--- src/rtl/pipeline_pkg.sv ---
// Shared pipeline definitions used by the fetch and decode stages and by the
// hazard and forwarding blocks.
package pipeline_pkg;

  localparam int          XLEN_DEF  = 32;
  localparam logic [31:0] NOP_INSTR = 32'h0000_0013;

  typedef struct packed {
    logic [XLEN_DEF-1:0] pc;
    logic [XLEN_DEF-1:0] instr;
    logic                valid;
  } if_id_t;

endpackage

--- src/rtl/pc_reg.sv ---
// Program counter register. Priority from highest to lowest: reset, flush
// redirect (word aligned), advance by one instruction, hold.
module pc_reg
  import pipeline_pkg::*;
#(
  parameter int          XLEN     = XLEN_DEF,
  parameter logic [XLEN-1:0] RESET_PC = '0
) (
  input  logic            clk,
  input  logic            rst,
  input  logic            flush,
  input  logic            pc_write,
  input  logic [XLEN-1:0] branch_target,
  output logic [XLEN-1:0] pc
);

  logic [XLEN-1:0] pc_r;

  // PC update; the add wraps naturally at the top of the address space
  always_ff @(posedge clk) begin
    if (rst) begin
      pc_r <= RESET_PC;
    end else if (flush) begin
      pc_r <= {branch_target[XLEN-1:2], 2'b00};
    end else if (pc_write) begin
      pc_r <= pc_r + XLEN'(4);
    end else begin
      pc_r <= pc_r;
    end
  end

  assign pc = pc_r;

endmodule

--- src/rtl/if_stage.sv ---
// Fetch stage: owns the PC, addresses instruction memory and holds the IF/ID
// pipeline register plus saturating stall and flush event counters.
module if_stage
  import pipeline_pkg::*;
#(
  parameter int              XLEN     = XLEN_DEF,
  parameter logic [XLEN-1:0] RESET_PC = 32'h0000_0000,
  parameter int              CNT_W    = 16
) (
  input  logic             clk,
  input  logic             rst,
  input  logic             pc_write,
  input  logic             if_id_write,
  input  logic             flush,
  input  logic [XLEN-1:0]  branch_target,
  output logic [XLEN-1:0]  imem_addr,
  input  logic [XLEN-1:0]  imem_rdata,
  output logic [XLEN-1:0]  if_id_pc,
  output logic [XLEN-1:0]  if_id_instr,
  output logic             if_id_valid,
  output logic [CNT_W-1:0] stall_count,
  output logic [CNT_W-1:0] flush_count
);

  localparam logic [CNT_W-1:0] CNT_MAX = '1;

  logic [XLEN-1:0]  pc_s;
  logic [XLEN-1:0]  if_id_pc_r;
  logic [XLEN-1:0]  if_id_instr_r;
  logic             if_id_valid_r;
  logic [CNT_W-1:0] stall_count_r;
  logic [CNT_W-1:0] flush_count_r;
  logic             stall_event_s;

  pc_reg #(
    .XLEN     (XLEN),
    .RESET_PC (RESET_PC)
  ) u_pc_reg (
    .clk           (clk),
    .rst           (rst),
    .flush         (flush),
    .pc_write      (pc_write),
    .branch_target (branch_target),
    .pc            (pc_s)
  );

  assign imem_addr     = pc_s;
  // A stall cycle is one where the PC is frozen and no redirect is pending
  assign stall_event_s = !flush && !pc_write;

  // IF/ID register: a flush squashes even while the register is held
  always_ff @(posedge clk) begin
    if (rst || flush) begin
      if_id_pc_r    <= '0;
      if_id_instr_r <= XLEN'(NOP_INSTR);
      if_id_valid_r <= 1'b0;
    end else if (if_id_write) begin
      if_id_pc_r    <= pc_s;
      if_id_instr_r <= imem_rdata;
      if_id_valid_r <= 1'b1;
    end else begin
      if_id_pc_r    <= if_id_pc_r;
      if_id_instr_r <= if_id_instr_r;
      if_id_valid_r <= if_id_valid_r;
    end
  end

  // Saturating event counters, cleared only by reset
  always_ff @(posedge clk) begin
    if (rst) begin
      stall_count_r <= '0;
      flush_count_r <= '0;
    end else begin
      if (stall_event_s && (stall_count_r != CNT_MAX)) begin
        stall_count_r <= stall_count_r + CNT_W'(1);
      end else begin
        stall_count_r <= stall_count_r;
      end
      if (flush && (flush_count_r != CNT_MAX)) begin
        flush_count_r <= flush_count_r + CNT_W'(1);
      end else begin
        flush_count_r <= flush_count_r;
      end
    end
  end

  assign if_id_pc    = if_id_pc_r;
  assign if_id_instr = if_id_instr_r;
  assign if_id_valid = if_id_valid_r;
  assign stall_count = stall_count_r;
  assign flush_count = flush_count_r;

endmodule

--- config.mk ---
export PLATFORM = asap7
export DESIGN_NAME = if_stage
export DESIGN_NICKNAME = d
export VERILOG_FILES = /design/src/rtl/pipeline_pkg.sv /design/src/rtl/pc_reg.sv /design/src/rtl/if_stage.sv
export SDC_FILE = /design/constraint.sdc
export NUM_CORES = 1
export LEC_CHECK = 0
export BUFFER_PORTS_ARGS = -buffer_cell BUFx4_ASAP7_75t_R
export CORE_ASPECT_RATIO = 1.25
export CORE_MARGIN = 1
export CORE_UTILIZATION = 58
export CORNER = BC
export DETAILED_ROUTE_END_ITERATION = 7
export GPL_TIMING_DRIVEN = 0
export MAX_ROUTING_LAYER = M5
export PLACE_DENSITY = 0.88
export SYNTH_ARGS = -nofsm -noshare
export SYNTH_HDL_FRONTEND = slang
export SYNTH_SLANG_ARGS = --single-unit
--- constraint.sdc ---
# times in ps, capacitances in fF
create_clock -name clk -period 389 [get_ports clk]
set_input_delay 38.9 -clock clk [delete_from_list [all_inputs] [get_ports clk]]
set_output_delay 38.9 -clock clk [all_outputs]
set_load 5 [all_outputs]
; After elaboration in Yosys (flattened, before gate mapping)
; Cells that the tools add are included.
[word_totals]
input_bits = 69
wordCells = 22
reg_bits = 129
output_inout_bits = 129
[op_classes]
n_addsub = 3
mux = 2
reduce_logical = 8
eq_ne = 2
[ops]
columns = operator, n
row1 = $mux W32, 2
row2 = $add A16 B1 Y16 const B, 2
row3 = $add A32 B3 Y32 const B, 1
row4 = $ne A16 B16 Y1 const B, 2
row5 = $logic_and A1 B1 Y1, 3
row6 = $logic_not A1 Y1, 2
row7 = $reduce_bool A2 Y1, 1
row8 = $reduce_or A2 Y1, 1
row9 = $logic_or A1 B1 Y1, 1

; Logic depth before layout (Yosys ltp)
[depth]
ltp_word = 3
ltp_mapped = 7
mapped_depth_nobuf = 5

; Modules after synthesis
; From an unflattened synthesis, not the netlist that was laid out.
[hier_totals]
hier_cells = 751
area_unflattened_um2 = 92.816
[modules_own_cells]
columns = module, cells_each, n_inst, area_per_inst_um2, seq_area_each_um2
row1 = if_stage, 477, 1, 60.405, 28.285
row2 = pc_reg, 274, 1, 32.411, 8.748

; Worst setup path after synthesis
; OpenSTA, ideal clock, no wires.
[synth_timing]
path_kind = flip-flop to flip-flop
startpoint = reg u_pc_reg.pc_r[4], in the netlist u_pc_reg.pc[4]
endpoint = reg u_pc_reg.pc_r[29], in the netlist u_pc_reg.pc[29]
period_less_slack_ps = 209.7
setup_ps = 15.3
t_arrival_ps = 194.4
required_time_ps = 373.7
path_stages_with_launch = 7
slack_ps = 179.3
path_cell_list = DFFHQNx1 OR4x1 OR3x1 BUFx6f OR5x1 NAND2x1 AO32x2
[synth_via]
elab_chain_len = 3
[synth_rtl]
columns = element, line
row1 = "start, declared", pc_reg.sv:17  ; logic [XLEN-1:0] pc_r;
row2 = "start signal, assigned", pc_reg.sv:24  ; pc_r <= {branch_target[XLEN-1:2], 2'b00};
row3 = "start signal, assigned", pc_reg.sv:26  ; pc_r <= pc_r + XLEN'(4);
row4 = "start signal, assigned", pc_reg.sv:28  ; pc_r <= pc_r;
row5 = $add A32 B3 Y32, pc_reg.sv:26
row6 = $mux W32, pc_reg.sv:25  ; end else if (pc_write) begin
row7 = $mux W32, pc_reg.sv:23  ; end else if (flush) begin
; No other way between the ends. The select of a mux whose other input is x is not followed.
; A chain may end at the register's enable or synchronous reset.

; Worst setup path after layout
; Ends and elaborated chain as after synthesis.

==> metrics.md <==
| Metric | Value |
|---|---|
| Placed insts | `1006` |
| Max Used Layer | `M5` |
| Sequential cell area | `36.5 um^2` |
| Setup ws final | `approximately 170 ps` |
| #FFs+latches synth | `125` |
| GRT Util Overall | `0.167` |
| Worst skew pair latency | `62 ps` |
| Largest net degree at the start of global routing | `17` |
| Port Buffers | `190` |
| Max reg flops | `32` |
| CTS Buf Count | `17` |
| Sequential power share | `0.378` |
| Final setup skew | `about 3.8 ps` |
| Crit Path Class | `flip-flop to flip-flop` |
| Warnings from Yosys | `1` |
| Post-synthesis sequential area ratio | `0.414` |
| Core area | `approximately 150 um^2` |
| Vias in the first global route | `about 7000` |
| Most frequent cells in the layout | `BUFx4, INVx1, DFFHQNx1` |
| Clock share of power | `0.482` |
| Fillers | `706` |
| Main area contributors after synthesis | `DFFHQNx1, NAND2x1, OA211x2` |
| ANT cells | `0` |
| Sw Ratio | `0.242` |
| Tot Pwr | `1.38 mW` |
| DR WL M4 | `246 um` |
| Root buf cell | `BUFx4` |
| DIE AREA | `~210 um^2` |
| Min Tclk post-route | `223 ps` |
| CTS Sinks | `~130` |
| Syn_area_per_cell | `0.123 um^2` |
| Top Ports | `198` |
| Hold Path Class | `input pin to flip-flop` |
| Synth Instances | `just over 700` |
| Slew @ Worst Pin | `57.7 ps` |
| Pleak | `77.9 nW` |
| H-tree depth | `4` |
| Synth top area share | `0.414` |
| Hold buffer count at CTS | `5` |
| Die X | `13.0 um` |
| Synth area leader | `DFFHQNx1` |
| Commonest non-fill, non-tap cell in the layout | `BUFx4` |
| CP Max Fanout | `10` |
| Reg clk slew, reported paths | `around 11 ps` |
| Mapped cell area | `88.0 um^2` |
| Final-report setup violation count | `0` |
| Status | `completed` |
| Worst VDD drop | `0.00679 V` |
| Drc violations | `0` |
| Psw | `335 uW` |
| Vias | `about 7200` |
| Worst slew margin | `0.820` |
| Final HPWL from detailed placement | `around 1700 um` |
| Final Hold Viols | `0` |
| Routed M3 length | `about 1100 um` |
| Maximum clock rate | `4480 MHz` |
| Synth cell types | `35` |
| Site Rows | `50` |
| Routed wire per std cell | `~2.1 um` |
| Gpl congestion | `0.652` |
| Total negative slack | `0 ps` |
| Total Wirelength | `2160 um` |
| Final Util | `0.794` |
| Worst slack at placement | `165 ps` |
| Routed M2 length | `roughly 710 um` |
| Clock Tree Buf Depth | `2` |
| Comb pwr share | `0.139` |
| Postcts setup bufs | `0` |
| RSZ-0062 raised after global routing | `false` |
| Final Slew Violations | `0` |
| Worst Path Required | `441 ps` |
| Resize count post-CTS | `0` |
| Area Growth Syn to Fin | `33.5%` |
| Post-route insts no fill | `1045` |
| First drt pass iteration count | `4` |
| Fin crit share | `0.574` |
| Critical Path Sink Type | `flip-flop` |
| Post-DRT Antenna Nets | `0` |
| Chip height | `15.8 um` |
| Critical Path AT | `275 ps` |
| Share of cells above drive strength 1 | `0.430` |
| Iter 0 DRT Violations | `166` |
| GRT overflow | `0` |
| Vias per Instance | `slightly below 7` |
| Multi-input logic area | `~42 um^2` |
| TritonCTS clock tree | `built` |
| Internal power | `1.05 mW` |
| NumNets Final | `1001` |
| Initial core utilization | `0.594` |
| Crit start category | `flip-flop` |
| Global-route wire length before repair | `~3400 um` |
| Cell Pwr Density | `about 12000 nW/um^2` |
| Max Cap Viol | `0` |
## worst max-delay path, cell delays in order, from the launching register on
cell      delay [ps]
DFFHQNx1          53
OR4x1             44
OR3x1             28
BUFx6f            17
OR5x1             36
NAND2x1           10
AO32x2            22
## metal layers
| layer | global-route usage | up-vias |
|---|---|---|
| M1 | - | 2808 |
| M3 | 0.274 | 572 |
| M5 | 0.0501 | 0 |
| M6 | - | 0 |
| M2 | 0.254 | 3723 |
| M7 | - | - |
| M4 | 0.0466 | 136 |
## kinds of logic (layout without fill, tap and decap cells)
logic type                count (synthesis)  in the layout  synth area share
AOI/OAI and AO/OA                       149            149             0.194
xor gates and xnor gates                 16             16            0.0295
buffers and inverters                   178            407             0.108
DFF                                     125            125             0.414
other                                     1              4          0.000497
and+or+nand+nor                         244            244             0.254
## synth_stat cells, drive strengths merged
| cell | number |
|---|---|
| NOR3 | 2 |
| NOR2 | 18 |
| NAND2 | 94 |
| AO22 | 13 |
| INV | 130 |
| AOI22 | 2 |
| TIELO | 1 |
| OA211 | 65 |
| XNOR2 | 16 |
| OA21 | 11 |
| OR5 | 12 |
| AND4 | 2 |
| BUF | 48 |
| OR4 | 25 |
| OR3 | 31 |
| AOI21 | 7 |
| AND5 | 2 |
| AO221 | 1 |
| AO21 | 19 |
| AOI211 | 1 |
| OAI21 | 19 |
| AND2 | 16 |
| AO32 | 11 |
| OR2 | 18 |
| DFFHQN | 125 |
| AND3 | 24 |
## final timing paths
kind | depth (start not counted) | slack [ps] | start | to
hold reg to reg | 1 | 39 | stall_count[15]$_SDFFE_PP0P_ | stall_count[15]$_SDFFE_PP0P_
setup / recovery | 6 | 166 | u_pc_reg.pc[4]$_SDFFE_PP0P_ | u_pc_reg.pc[29]$_SDFFE_PP0P_
setup reg to reg | 6 | 166 | u_pc_reg.pc[4]$_SDFFE_PP0P_ | u_pc_reg.pc[29]$_SDFFE_PP0P_
hold / removal | 2 | 3 | imem_rdata[29] | if_id_instr[29]$_SDFFE_PP0P_
## metrics by stage
| stage | hold slack, ps | area (um^2) |
|---|---|---|
| 6_report | 2.93 | 117 |
| 5_1_grt | 0.0411 | 117 |
| 4_1_cts | 1.45 | 117 |
| 3_5_place_dp | 39.2 | 110 |
| 3_3_place_gp | 37.9 | 110 |
| 2_1_floorplan | 36.9 | 88.1 |
## area by class of cell
cell class | count | area share
Multi-Input combinational cell | 409 | 0.358
Sequential cell | 125 | 0.310
Timing Repair Buffer | 197 | 0.169
Clock buffer | 25 | 0.0505
Inverter | 130 | 0.0484
Buffer | 48 | 0.0323
Tap cell | 100 | 0.0248
Clock inverter | 7 | 0.00534
Tie cell | 4 | 0.00149
## power groups by stage
stage	clock, mW	combinational (mW)	sequential, mW
final	0.668	0.193	0.524
after global routing	0.686	0.200	0.525
after CTS	0.670	0.193	0.524
after detailed placement	0	0.191	0.538
after global placement	0	0.189	0.537
after floorplan	0	0.123	0.535
Power figures use the tool's default switching activity.
